### src/rtl/mdio_phy_responder.sv
// mdio_phy_responder: Clause-22 MDIO management responder (PHY side).
// MDC and MDIO are oversampled on clk. Every frame decision is taken on the
// clk in which a synchronised MDC rising edge is seen. Register reads and
// writes are handed to the fabric through rd_req / wr_valid strobes.
module mdio_phy_responder #(
  parameter logic [4:0] PHY_ADDR     = 5'd1,
  parameter bit         BCAST_WR_EN  = 1'b1,
  parameter int         PREAMBLE_MIN = 32
) (
  input  logic        clk,
  input  logic        reset,
  input  logic        mdc,
  input  logic        mdio_i,
  output logic        mdio_o,
  output logic        mdio_oe,
  output logic        rd_req,
  output logic [4:0]  rd_addr,
  input  logic [15:0] rd_data,
  output logic        wr_valid,
  output logic [4:0]  wr_addr,
  output logic [15:0] wr_data,
  output logic        busy,
  output logic [7:0]  frame_err_cnt
);

  typedef enum logic [2:0] {
    IDLE, ST, OP, PHYAD, REGAD, TA, RD_DATA, WR_DATA
  } state_t;

  localparam logic [6:0] PRE_MIN = 7'(PREAMBLE_MIN);
  localparam logic [5:0] PRE_SAT = 6'd63;

  // Synchronisers and edge detector
  logic mdc_s1_reg, mdc_s2_reg, mdc_prev_reg;
  logic mdio_s1_reg, mdio_s2_reg;
  logic rise;
  logic bit_in;

  // Frame state
  state_t      state_reg;
  logic [5:0]  pre_cnt_reg;
  logic [4:0]  bit_cnt_reg;
  logic        op_first_reg;
  logic        is_read_reg;
  logic        match_reg;
  logic [4:0]  phyad_reg;
  logic [4:0]  regad_reg;
  logic [15:0] shift_reg;

  // Registered outputs
  logic        mdio_o_reg;
  logic        mdio_oe_reg;
  logic        rd_req_reg;
  logic [4:0]  rd_addr_reg;
  logic        wr_valid_reg;
  logic [4:0]  wr_addr_reg;
  logic [15:0] wr_data_reg;
  logic [7:0]  err_cnt_reg;

  // Values including the bit being sampled on this rise
  logic [4:0]  phyad_next;
  logic [4:0]  regad_next;
  logic [15:0] wr_word_next;
  logic        phy_match;
  logic        pre_ok;
  logic        frame_error;

  // Synchronisers idle high so a reset release never fakes an MDC edge
  always_ff @(posedge clk) begin
    if (reset) begin
      mdc_s1_reg   <= 1'b1;
      mdc_s2_reg   <= 1'b1;
      mdc_prev_reg <= 1'b1;
      mdio_s1_reg  <= 1'b1;
      mdio_s2_reg  <= 1'b1;
    end else begin
      mdc_s1_reg   <= mdc;
      mdc_s2_reg   <= mdc_s1_reg;
      mdc_prev_reg <= mdc_s2_reg;
      mdio_s1_reg  <= mdio_i;
      mdio_s2_reg  <= mdio_s1_reg;
    end
  end

  assign rise   = mdc_s2_reg & ~mdc_prev_reg;
  assign bit_in = mdio_s2_reg;

  assign phyad_next   = {phyad_reg[3:0], bit_in};
  assign regad_next   = {regad_reg[3:0], bit_in};
  assign wr_word_next = {shift_reg[14:0], bit_in};

  // Broadcast address 0 is honoured for writes only
  assign phy_match = (phyad_next == PHY_ADDR) |
                     (~is_read_reg & BCAST_WR_EN & (phyad_next == 5'd0));

  // A zero preamble requirement means any '0' in IDLE starts a frame
  generate
    if (PREAMBLE_MIN == 0) begin : g_no_preamble
      assign pre_ok = 1'b1;
    end else begin : g_preamble
      assign pre_ok = ({1'b0, pre_cnt_reg} >= PRE_MIN);
    end
  endgenerate

  // Malformed-frame detection: bad ST, reserved OP, or bad write turnaround
  always_comb begin
    frame_error = 1'b0;
    if (rise) begin
      case (state_reg)
        ST:      frame_error = ~bit_in;
        OP:      frame_error = (bit_cnt_reg == 5'd1) & (op_first_reg == bit_in);
        TA:      frame_error = ~is_read_reg &
                               ((bit_cnt_reg == 5'd0) ? ~bit_in : bit_in);
        default: frame_error = 1'b0;
      endcase
    end
  end

  // Frame FSM with registered pad and fabric outputs
  always_ff @(posedge clk) begin
    if (reset) begin
      state_reg    <= IDLE;
      pre_cnt_reg  <= 6'd0;
      bit_cnt_reg  <= 5'd0;
      op_first_reg <= 1'b0;
      is_read_reg  <= 1'b0;
      match_reg    <= 1'b0;
      phyad_reg    <= 5'd0;
      regad_reg    <= 5'd0;
      shift_reg    <= 16'd0;
      mdio_o_reg   <= 1'b1;
      mdio_oe_reg  <= 1'b0;
      rd_req_reg   <= 1'b0;
      rd_addr_reg  <= 5'd0;
      wr_valid_reg <= 1'b0;
      wr_addr_reg  <= 5'd0;
      wr_data_reg  <= 16'd0;
      err_cnt_reg  <= 8'd0;
    end else begin
      rd_req_reg   <= 1'b0;
      wr_valid_reg <= 1'b0;
      if (rise) begin
        case (state_reg)
          IDLE: begin
            if (bit_in) begin
              if (pre_cnt_reg != PRE_SAT) pre_cnt_reg <= pre_cnt_reg + 6'd1;
            end else if (pre_ok) begin
              state_reg   <= ST;
              pre_cnt_reg <= 6'd0;
            end else begin
              pre_cnt_reg <= 6'd0;
            end
          end
          ST: begin
            state_reg   <= OP;
            bit_cnt_reg <= 5'd0;
          end
          OP: begin
            if (bit_cnt_reg == 5'd0) begin
              op_first_reg <= bit_in;
              bit_cnt_reg  <= 5'd1;
            end else begin
              is_read_reg <= op_first_reg;
              state_reg   <= PHYAD;
              bit_cnt_reg <= 5'd0;
            end
          end
          PHYAD: begin
            phyad_reg <= phyad_next;
            if (bit_cnt_reg == 5'd4) begin
              match_reg   <= phy_match;
              state_reg   <= REGAD;
              bit_cnt_reg <= 5'd0;
            end else begin
              bit_cnt_reg <= bit_cnt_reg + 5'd1;
            end
          end
          REGAD: begin
            regad_reg <= regad_next;
            if (bit_cnt_reg == 5'd4) begin
              if (is_read_reg & match_reg) begin
                rd_addr_reg <= regad_next;
                rd_req_reg  <= 1'b1;
              end
              state_reg   <= TA;
              bit_cnt_reg <= 5'd0;
            end else begin
              bit_cnt_reg <= bit_cnt_reg + 5'd1;
            end
          end
          TA: begin
            if (is_read_reg) begin
              // First TA rise: fabric data is ready, start driving TA bit 2
              if (match_reg) begin
                shift_reg   <= rd_data;
                mdio_oe_reg <= 1'b1;
                mdio_o_reg  <= 1'b0;
              end
              state_reg   <= RD_DATA;
              bit_cnt_reg <= 5'd0;
            end else if (bit_cnt_reg == 5'd0) begin
              bit_cnt_reg <= 5'd1;
            end else begin
              state_reg   <= WR_DATA;
              bit_cnt_reg <= 5'd0;
            end
          end
          RD_DATA: begin
            if (bit_cnt_reg == 5'd16) begin
              mdio_oe_reg <= 1'b0;
              mdio_o_reg  <= 1'b1;
              state_reg   <= IDLE;
              pre_cnt_reg <= 6'd0;
            end else begin
              if (match_reg) begin
                mdio_o_reg <= shift_reg[15];
                shift_reg  <= {shift_reg[14:0], 1'b0};
              end
              bit_cnt_reg <= bit_cnt_reg + 5'd1;
            end
          end
          WR_DATA: begin
            shift_reg <= wr_word_next;
            if (bit_cnt_reg == 5'd15) begin
              if (match_reg) begin
                wr_addr_reg  <= regad_reg;
                wr_data_reg  <= wr_word_next;
                wr_valid_reg <= 1'b1;
              end
              state_reg   <= IDLE;
              pre_cnt_reg <= 6'd0;
            end else begin
              bit_cnt_reg <= bit_cnt_reg + 5'd1;
            end
          end
          default: state_reg <= IDLE;
        endcase

        // A malformed frame overrides whatever the state decoded above
        if (frame_error) begin
          state_reg   <= IDLE;
          pre_cnt_reg <= 6'd0;
          if (err_cnt_reg != 8'hFF) err_cnt_reg <= err_cnt_reg + 8'd1;
        end
      end
    end
  end

  assign mdio_o        = mdio_o_reg;
  assign mdio_oe       = mdio_oe_reg;
  assign rd_req        = rd_req_reg;
  assign rd_addr       = rd_addr_reg;
  assign wr_valid      = wr_valid_reg;
  assign wr_addr       = wr_addr_reg;
  assign wr_data       = wr_data_reg;
  assign busy          = (state_reg != IDLE);
  assign frame_err_cnt = err_cnt_reg;

endmodule
### config.mk
export PLATFORM = ihp-sg13g2
export DESIGN_NAME = mdio_phy_responder
export DESIGN_NICKNAME = d
export VERILOG_FILES = /design/src/rtl/mdio_phy_responder.sv
export SDC_FILE = /design/constraint.sdc
export NUM_CORES = 1
export LEC_CHECK = 0
export ABC_CLOCK_PERIOD_IN_PS = 2900
export BUFFER_PORTS_ARGS = -buffer_cell sg13g2_buf_2
export CORE_UTILIZATION = 30
export DETAILED_ROUTE_END_ITERATION = 8
export GPL_TIMING_DRIVEN = 0
export HOLD_SLACK_MARGIN = 0.15
export PLACE_DENSITY_LB_ADDON = 0.1
export SETUP_SLACK_MARGIN = 0.1
export SLEW_MARGIN = 15
export SYNTH_ARGS = -nofsm -noshare
export SYNTH_HDL_FRONTEND = slang
export SYNTH_SLANG_ARGS = --single-unit
### constraint.sdc
create_clock -name clk -period 2.9 [get_ports clk]
set_input_delay 0.145 -clock clk [delete_from_list [all_inputs] [get_ports clk]]
set_output_delay 0.145 -clock clk [all_outputs]
set_load 0.005 [all_outputs]
==> results of run 1 <==
==> cell type report <==
cell class,instances,area share [%]
multi-input cells,364,33.0
clock inverters,11,0.569
flip-flops and latches,85,39.5
repair buffers,102,9.56
plain buffers,38,3.53
clock buffers,17,7.12
tie cells,85,5.86
inverters,15,0.810
==> timing repair <==
item	in CTS	in global routing
hold buffers	18	0
hold endpoints to repair	18	0
resized for setup	0	0
==> Yosys cell counts (2+ instances only) <==
library cell	count	share of area [%]
dfrbpq_1	85	51
nand2_1	75	6.7
a21oi_1	60	6.7
nor2_1	50	4.5
nor3_1	28	3.1
mux2_1	23	5.2
buf_1	21	1.9
o21ai_1	20	2.2
nand3_1	17	1.9
and2_1	13	1.5
inv_1	13	0.87
nand2b_1	11	1.2
a21o_1	10	1.6
buf_2	10	1.1
nand4_1	10	1.3
nor2b_1	8	0.90
or2_1	8	0.90
nand3b_1	6	0.94
a221oi_1	4	0.72
and4_1	4	0.72
buf_4	4	0.72
nor4_1	4	0.54
buf_8	3	0.87
or3_1	3	0.47
and3_1	2	0.31
inv_2	2	0.18
or4_1	2	0.36
==> how the worst max path moves through the flow <==
stage / start / endpoint / slack [ns]
2_1_floorplan: bit_cnt_reg[4] / frame_err_cnt[1] / 1.59
3_3_place_gp: mdc_s2_reg / rd_addr[4] / 1.39
3_5_place_dp: state_reg[2] / shift_reg[11] / 0.99
4_1_cts: state_reg[2] / shift_reg[8] / 0.97
5_1_grt: state_reg[2] / shift_reg[14] / 0.76
6_report: state_reg[2] / shift_reg[8] / 0.99
==> worst max-delay path: cells and delay by family (launching register included) <==
| family | cells | cell delay, ns |
|---|---|---|
| DFF | 1 | 0.18 |
| buffers and inverters | 7 | 1.07 |
| and+or+nand+nor | 4 | 0.36 |
| AOI/OAI and AO/OA | 1 | 0.17 |
==> layer usage <==
metal,vias to the layer above,track usage (%)
Metal5,-,0
Metal4,2,0
Metal3,78,10.4
Metal2,1648,14.4
Metal1,2119,-
==> metrics by stage <==
stage / instance area [sq um] / setup slack (ns)
2_1_floorplan: 8710 / 1.59
3_3_place_gp: 9230 / 1.39
3_5_place_dp: 9430 / 0.987
4_1_cts: 10500 / 0.973
5_1_grt: 10500 / 0.757
6_report: 10500 / 0.986
==> kinds of logic (layout without fill, tap and decap cells) <==
kind of cell / count (synthesis) / count (layout)
flops: 85 / 85
mux: 23 / 23
xor+xnor: 2 / 2
simple gates: 243 / 243
other cells: 1 / 85
compound gates: 96 / 96
buf+inv: 53 / 183
==> power by group through the flow <==
stage	clock, W	sequential (W)	combinational, W
floorplan	0	0.00160	0.0000502
global placement	0	0.00160	0.0000761
detailed placement	0	0.00160	0.0000810
CTS	0.00126	0.00159	0.0000964
global route	0.00130	0.00159	0.000108
finish	0.00122	0.00159	0.0000966
==> results.cfg, run 1 <==
[sta]
timing.slew.headroom_pct = 87.4
drv_fanout = 1
tightest_slew_ns = 0.316
period_minus_slack_ns = 1.91
drv_slew = 0
clock_skew_ns = 0.00539
fin_crit_sh_pct = 66.0
hold_viol_final = 0
fmax_ghz = 0.522
worst_hold_slack_ns = 0.262
fin_tns_setup_ns = 0
rsz0062_at_grt = false
setup_viol = 0

[detailed_routing]
num_vias = 3847
wl_um = 17200
metal4_length_um = 377
ant_nets = 0
route.metal3.wl_um = 8090
drt_iter0_markers = 287
drc = 0
highest_layer = Metal5
viasPerCell = 5.37
wirelength_metal2_um = 8750
drt_pass1_iterations = 4
wl_per_cell_um = 24.0

[worst_setup_path]
cp_slowest_cell = buf_1
r2r_end = shift_reg[8]
cpPeakStageDelay_ns = 0.22
worstPathRequired_ns = 3.07
r2r_slack_ns = 0.99
arrival_ns = 2.08
reg2reg_depth = 12
crit_path_cell_trace = buf_4 > buf_1 > nand2_1 > buf_2 > buf_1 > nor2_1 > a221oi_1 > buf_1 > buf_2 > buf_1 > nor2_1 > nor3_1
startpoint_type = flip-flop
crit_fanout = 8
critical_path.reg2reg.startpoint = state_reg[2]
setup.worst_path.class = reg -> reg
critPathCaptureType = flip-flop
critPathMostFrequentCell = buf_1

[synthesis]
synthXorXnorAreaFrac_pct = 0.358
synthMuxAreaShare_pct = 5.15
synth_comb_area_leader = simple AND/OR/NAND/NOR gates
post_synth_num_cell_types = 34
synth_compound_area_share_pct = 11.6
synth_seq_cells = 85
synthSimpleGateAreaFrac_pct = 25.8
synthesis.area_sq_um = 8100
syn_inst = 503
ys.warnings.count = 1
syn_avg_cell_area_sq_um = 16.1
synth_flop_cell = dfrbpq_1
yosysSeqAreaShare_pct = 51.4

[clock_network]
htreeDepth = 4
cts_made_buffers = 17
clk_pin_slew_ns = 0.03
root_buffer = buf_8
clock_path_buffers = 2
cts_setup_buffers = 0
clock-sinks = 85
clock_latency_ns = 0.30
cts_tree = done

[final_layout]
multiInputGateArea_sq_um = 3470
n_antenna_cell = 0
layout-drive-gt1-share_pct = 13.4
fillCellCount = 1718
area_growth_pct = 29.9
instances_no_fill = 717
most-common-layout-cells = 85 x dfrbpq_1, 85 x tiehi, 75 x nand2_1, 67 x buf_2, 60 x a21oi_1
regArea_sq_um = 4160
num-nets-final = 728
final_util_pct = 39.6

[global_routing]
grt_pass1_wl_um = 27200
grt_pass1_vias = 4120
antenna_found_initial = 0
grt_usage_pct = 6.10
grt_max_degree = 17
overflow = 0

[floorplanning]
dieArea_sq_um = 39700
io_pins = 59
taps = 0
initial_core_util_pct = 30.5
fp.dieH_um = 199
core_area_sq_um = 26600
num_rows = 43
die_w_um = 199

[placed_design]
dp_hpwl_um = 13400
place_congestion = 0.489
dp_cells = 671
io_buffers = 57

[hold_path]
hold_start = reset
hold_class = in -> reg
hold_depth = 3
holdPathEnd = shift_reg[2]

[power]
power_density_nw_per_um2 = 276
internal-power_w = 0.00246
p_total_w = 0.00291
peakVddDrop_uv = 4820
p_seq_share_pct = 54.6
net-switching-power_w = 0.000442
switching_share_pct = 15.2
combPwrFrac_pct = 3.3
pwr-share-clk_pct = 42.1
p_leak_nw = 1050

[job]
max_cap_viol_count = 0

[outcome]
run_status = finished, violations left
violations = fanout limit
(Power assumes the default switching activity.)
==> run 2: changes to the inputs <==
- ABC_CLOCK_PERIOD_IN_PS: 2900 -> 1700
- clock period: 2.9 -> 1.7 ns (I/O delays scaled with it)
==> results.cfg, run 2 (synthesis results as in run 1) <==
[power]
peakVddDrop_uv = 15000
combPwrFrac_pct = 3.4
pwr-share-clk_pct = 42.0
internal-power_w = 0.00420
power_density_nw_per_um2 = 459
net-switching-power_w = 0.000756
p_leak_nw = 1040
p_seq_share_pct = 54.6
switching_share_pct = 15.2

[detailed_routing]
drt_pass1_iterations = 4
drt_iter0_markers = 274
ant_nets = 0
viasPerCell = 5.37
wl_per_cell_um = 23.9
wl_um = 17500
num_vias = 3929
drc = 0

[sta]
drv_fanout = 1
hold_viol_final = 0
fin_tns_setup_ns = 0
setup_viol = 0
timing.slew.headroom_pct = 88.5
tightest_slew_ns = 0.289
fmax_ghz = 0.657
drv_slew = 0
clock_skew_ns = 0.00541
fin_crit_sh_pct = 89.6
rsz0062_at_grt = false
period_minus_slack_ns = 1.52

[global_routing]
grt_pass1_vias = 4161
overflow = 0
grt_usage_pct = 6.14
grt_max_degree = 17
antenna_found_initial = 0
grt_pass1_wl_um = 27400

[final_layout]
most-common-layout-cells = 85 x dfrbpq_1, 85 x tiehi, 80 x buf_2, 74 x nand2_1, 59 x a21oi_1
postLayoutCellArea_sq_um = 10800
layout-drive-gt1-share_pct = 18.3
fillCellCount = 1707
area_growth_pct = 33.4
num-nets-final = 743
final_util_pct = 40.6
n_antenna_cell = 0

[floorplanning]
io_pins = 59
taps = 0
die_w_um = 199
dieArea_sq_um = 39700
fp.dieH_um = 199
initial_core_util_pct = 30.5
num_rows = 43
core_area_sq_um = 26600

[worst_setup_path]
startpoint = bit_cnt_reg[2]
startpoint_type = flip-flop
critical_path.reg2reg.startpoint = bit_cnt_reg[2]
r2r_slack_ns = 0.18
crit_fanout = 8
worstPathRequired_ns = 1.88
setup.worst_path.class = reg -> reg
critPathCaptureType = flip-flop
arrival_ns = 1.70

[outcome]
violations = fanout limit
run_status = finished, violations left

[clock_network]
clock_path_buffers = 2
clock-sinks = 85
cts_tree = done
clk_pin_slew_ns = 0.03
clock_latency_ns = 0.30
htreeDepth = 4
cts_made_buffers = 17
root_buffer = buf_8

[placed_design]
place_congestion = 0.489
dp_hpwl_um = 13400
io_buffers = 57
dpl-instance-area_sq_um = 9430

[hold_path]
hold_start = reset
hold_class = in -> reg

[job]
max_cap_viol_count = 0
-- run 2: final timing paths --
path	cells past startpoint	end
setup / recovery	11	state_reg[0]
hold / removal	3	shift_reg[2]
setup reg to reg	11	state_reg[0]
hold reg to reg	1	mdc_s2_reg
-- run 2: critical path: stages, from the launching register on --
cell and delay (ns):
dfrbpq_1 0.18, buf_8 0.08, buf_4 0.09, nor4_2 0.19
buf_2 0.14, a21o_1 0.11, a21o_1 0.12, buf_1 0.08
a21oi_2 0.08, buf_4 0.10, nor3_1 0.12, mux2_1 0.12
-- run 2: metrics by stage --
stage	std cells	hold WS [ns]	setup WS (ns)	power, W
finish	732	0.193	0.178	0.00496
detailed placement	671	0.254	-0.213	0.00287
global placement	644	0.249	0.188	0.00286
CTS	721	0.188	0.0806	0.00502
floorplan	587	0.190	0.389	0.00282
global route	732	0.208	0.0737	0.00512
-- run 2: what timing repair did --
action / in CTS / in global routing
endpoints found under the setup margin: 46 / 56
pin swaps: 5 / 11
setup buffers: 4 / 11
gates resized for setup: 18 / 27
hold buffers: 18 / 0
endpoints found under the hold margin: 18 / 0
-- run 2: final cells by class --
| cell class | count | area [sq um] | area share (%) |
|---|---|---|---|
| plain buffers | 38 | 377 | 3.49 |
| clock buffers | 17 | 749 | 6.93 |
| clock inverters | 11 | 59.9 | 0.554 |
| inverters | 15 | 92.5 | 0.856 |
| multi-input cells | 364 | 3540 | 32.8 |
| flip-flops and latches | 85 | 4160 | 38.5 |
| tie cells | 85 | 617 | 5.71 |
| repair buffers | 117 | 1210 | 11.2 |
-- run 2: power by group through the flow --
| stage | sequential, W | combinational (W) | clock [W] |
|---|---|---|---|
| 4_1_cts | 0.00271 | 0.000165 | 0.00215 |
| 2_1_floorplan | 0.00273 | 0.0000855 | 0 |
| 6_report | 0.00271 | 0.000171 | 0.00208 |
| 3_3_place_gp | 0.00273 | 0.000130 | 0 |
| 3_5_place_dp | 0.00273 | 0.000138 | 0 |
| 5_1_grt | 0.00271 | 0.000191 | 0.00222 |
-- run 2: routing by layer --
| layer | up-vias | GRT usage (%) | wire length, um |
|---|---|---|---|
| Metal1 | 2148 | - | - |
| Metal2 | 1702 | 14.4 | 8870 |
| Metal3 | 75 | 10.5 | 8150 |
| Metal4 | 4 | 0 | 416 |
| Metal5 | - | 0 | 49 |
==> run 3: changes to the inputs <==
- GPL_TIMING_DRIVEN: 0 -> 1
==> results.cfg, run 3 (synthesis results as in run 1) <==
[floorplanning]
io_pins = 59
die_w_um = 199
taps = 0
num_rows = 43
core_area_sq_um = 26600
initial_core_util_pct = 30.5
fp.dieH_um = 199
dieArea_sq_um = 39700

[sta]
drv_slew = 0
fin_crit_sh_pct = 89.9
hold_viol_final = 0
worst_hold_slack_ns = 0.280
drv_fanout = 1
fmax_ghz = 0.654
tightest_slew_ns = 0.274
rsz0062_at_grt = true
fin_tns_setup_ns = 0
timing.slew.headroom_pct = 89.1
setup_viol = 0
period_minus_slack_ns = 1.53
clock_skew_ns = 0.00578

[power]
power_density_nw_per_um2 = 474
p_seq_share_pct = 54.7
switching_share_pct = 15.2
combPwrFrac_pct = 3.1
peakVddDrop_uv = 33600
internal-power_w = 0.00420
p_leak_nw = 1050
pwr-share-clk_pct = 42.3
net-switching-power_w = 0.000755

[worst_setup_path]
crit_path_cell_trace = buf_1 > nor2b_1 > nand3b_1 > a21o_1 > a221oi_1 > buf_2 > buf_2 > nand3_1 > a21oi_1
cpPeakStageDelay_ns = 0.23
arrival_ns = 1.70
critPathMostFrequentCell = buf_2
cp_slowest_cell = dfrbpq_1
setup.worst_path.class = reg -> reg
worstPathRequired_ns = 1.87
crit_fanout = 8
critPathCaptureType = flip-flop
startpoint_type = flip-flop
crit_family = simple AND/OR/NAND/NOR gates
crit_buf_inv = 3

[detailed_routing]
drt_iter0_markers = 198
num_vias = 3819
ant_nets = 0
wl_um = 15800
wl_per_cell_um = 22.2
drc = 0
drt_pass1_iterations = 4
viasPerCell = 5.36

[clock_network]
clock_latency_ns = 0.30
cts_tree = done
cts_made_buffers = 17
clock_path_buffers = 2
clock-sinks = 85
htreeDepth = 4
root_buffer = buf_8
clk_pin_slew_ns = 0.03

[global_routing]
grt_pass1_vias = 4082
grt_max_degree = 17
grt_pass1_wl_um = 25300
overflow = 0
grt_usage_pct = 5.54
antenna_found_initial = 0

[outcome]
run_status = finished, violations left
violations = fanout limit

[final_layout]
layout-drive-gt1-share_pct = 12.6
num-nets-final = 723
n_antenna_cell = 0
most-common-layout-cells = 85 x dfrbpq_1, 85 x tiehi, 75 x nand2_1, 66 x buf_2, 58 x a21oi_1
final_util_pct = 39.3
fillCellCount = 1718
area_growth_pct = 29.0
postLayoutCellArea_sq_um = 10500

[placed_design]
place_congestion = 0.497
dp_hpwl_um = 12100
dpl-instance-area_sq_um = 9210
io_buffers = 58

[hold_path]
hold_class = reg -> reg

[job]
max_cap_viol_count = 0
run 3: cell types whose count changed in the layout (fill, tap and decap cells not counted), moves of 3 or more:
| cell | previous run | this run |
|---|---|---|
| nor2_1 | 45 | 50 |
| buf_2 | 80 | 66 |
| buf_8 | 5 | 1 |
| nor2_2 | 5 | 0 |
| buf_4 | 12 | 0 |
| inv_2 | 6 | 2 |
| dlygate4sd3_1 | 18 | 21 |
| inv_1 | 20 | 24 |
| buf_1 | 41 | 48 |
run 3: layout make-up:
class | count | area, sq um | share of cell area, %
clock buffer | 17 | 749 | 7.17
timing repair buffer | 135 | 1290 | 12.3
multi-input combinational | 364 | 3490 | 33.4
tie | 85 | 617 | 5.90
clock inverter | 11 | 59.9 | 0.573
sequential | 85 | 4160 | 39.8
inverter | 15 | 85.3 | 0.816
run 3: path summary, 6_finish.rpt:
kind                              startpoint               end  slack (ns)  depth (start not counted)
worst min register to register    mdc_s1_reg        mdc_s2_reg        0.28                          1
worst min-delay path              mdc_s1_reg        mdc_s2_reg        0.28                          1
worst max-delay path            state_reg[1]  frame_err_cnt[1]        0.17                          9
worst max register to register  state_reg[1]  frame_err_cnt[1]        0.17                          9
run 3: through the flow:
stage               setup WS [ns]  instances  total power [W]
floorplan                   0.389        587          0.00282
global placement            0.145        654          0.00286
detailed placement         0.0892        654          0.00286
CTS                         0.146        706          0.00503
global route               0.0620        712          0.00512
finish                      0.171        712          0.00496
run 3: power groups by stage:
stage	registers [W]	clock network (W)	logic [W]
2_1_floorplan	0.00273	0	0.0000855
3_3_place_gp	0.00273	0	0.000122
3_5_place_dp	0.00273	0	0.000123
4_1_cts	0.00271	0.00216	0.000152
5_1_grt	0.00271	0.00224	0.000172
6_report	0.00271	0.00209	0.000151
run 3: what timing repair did:
item,4_1_cts,5_1_grt
setup endpoints to repair,4,27
endpoints found under the hold margin,22,0
hold buffers,21,0
setup buffers,3,6
pin swaps,1,2
gates resized for setup,0,4
run 3: per-layer routing:
layer / up-vias / wire, um / share of wire [%] / GRT usage (%)
Metal5: - / 0 / 0 / 0
Metal2: 1660 / 7940 / 50 / 12.8
Metal3: 50 / 7580 / 48 / 9.62
Metal4: 0 / 317 / 2.0 / 0
Metal1: 2109 / - / - / -
run 3: worst reg2reg max path: stages, from the launching register on:
cell,delay (ns)
dfrbpq_1,0.23
buf_1,0.12
nor2b_1,0.14
nand3b_1,0.16
a21o_1,0.16
a221oi_1,0.16
buf_2,0.12
buf_2,0.13
nand3_1,0.10
a21oi_1,0.08
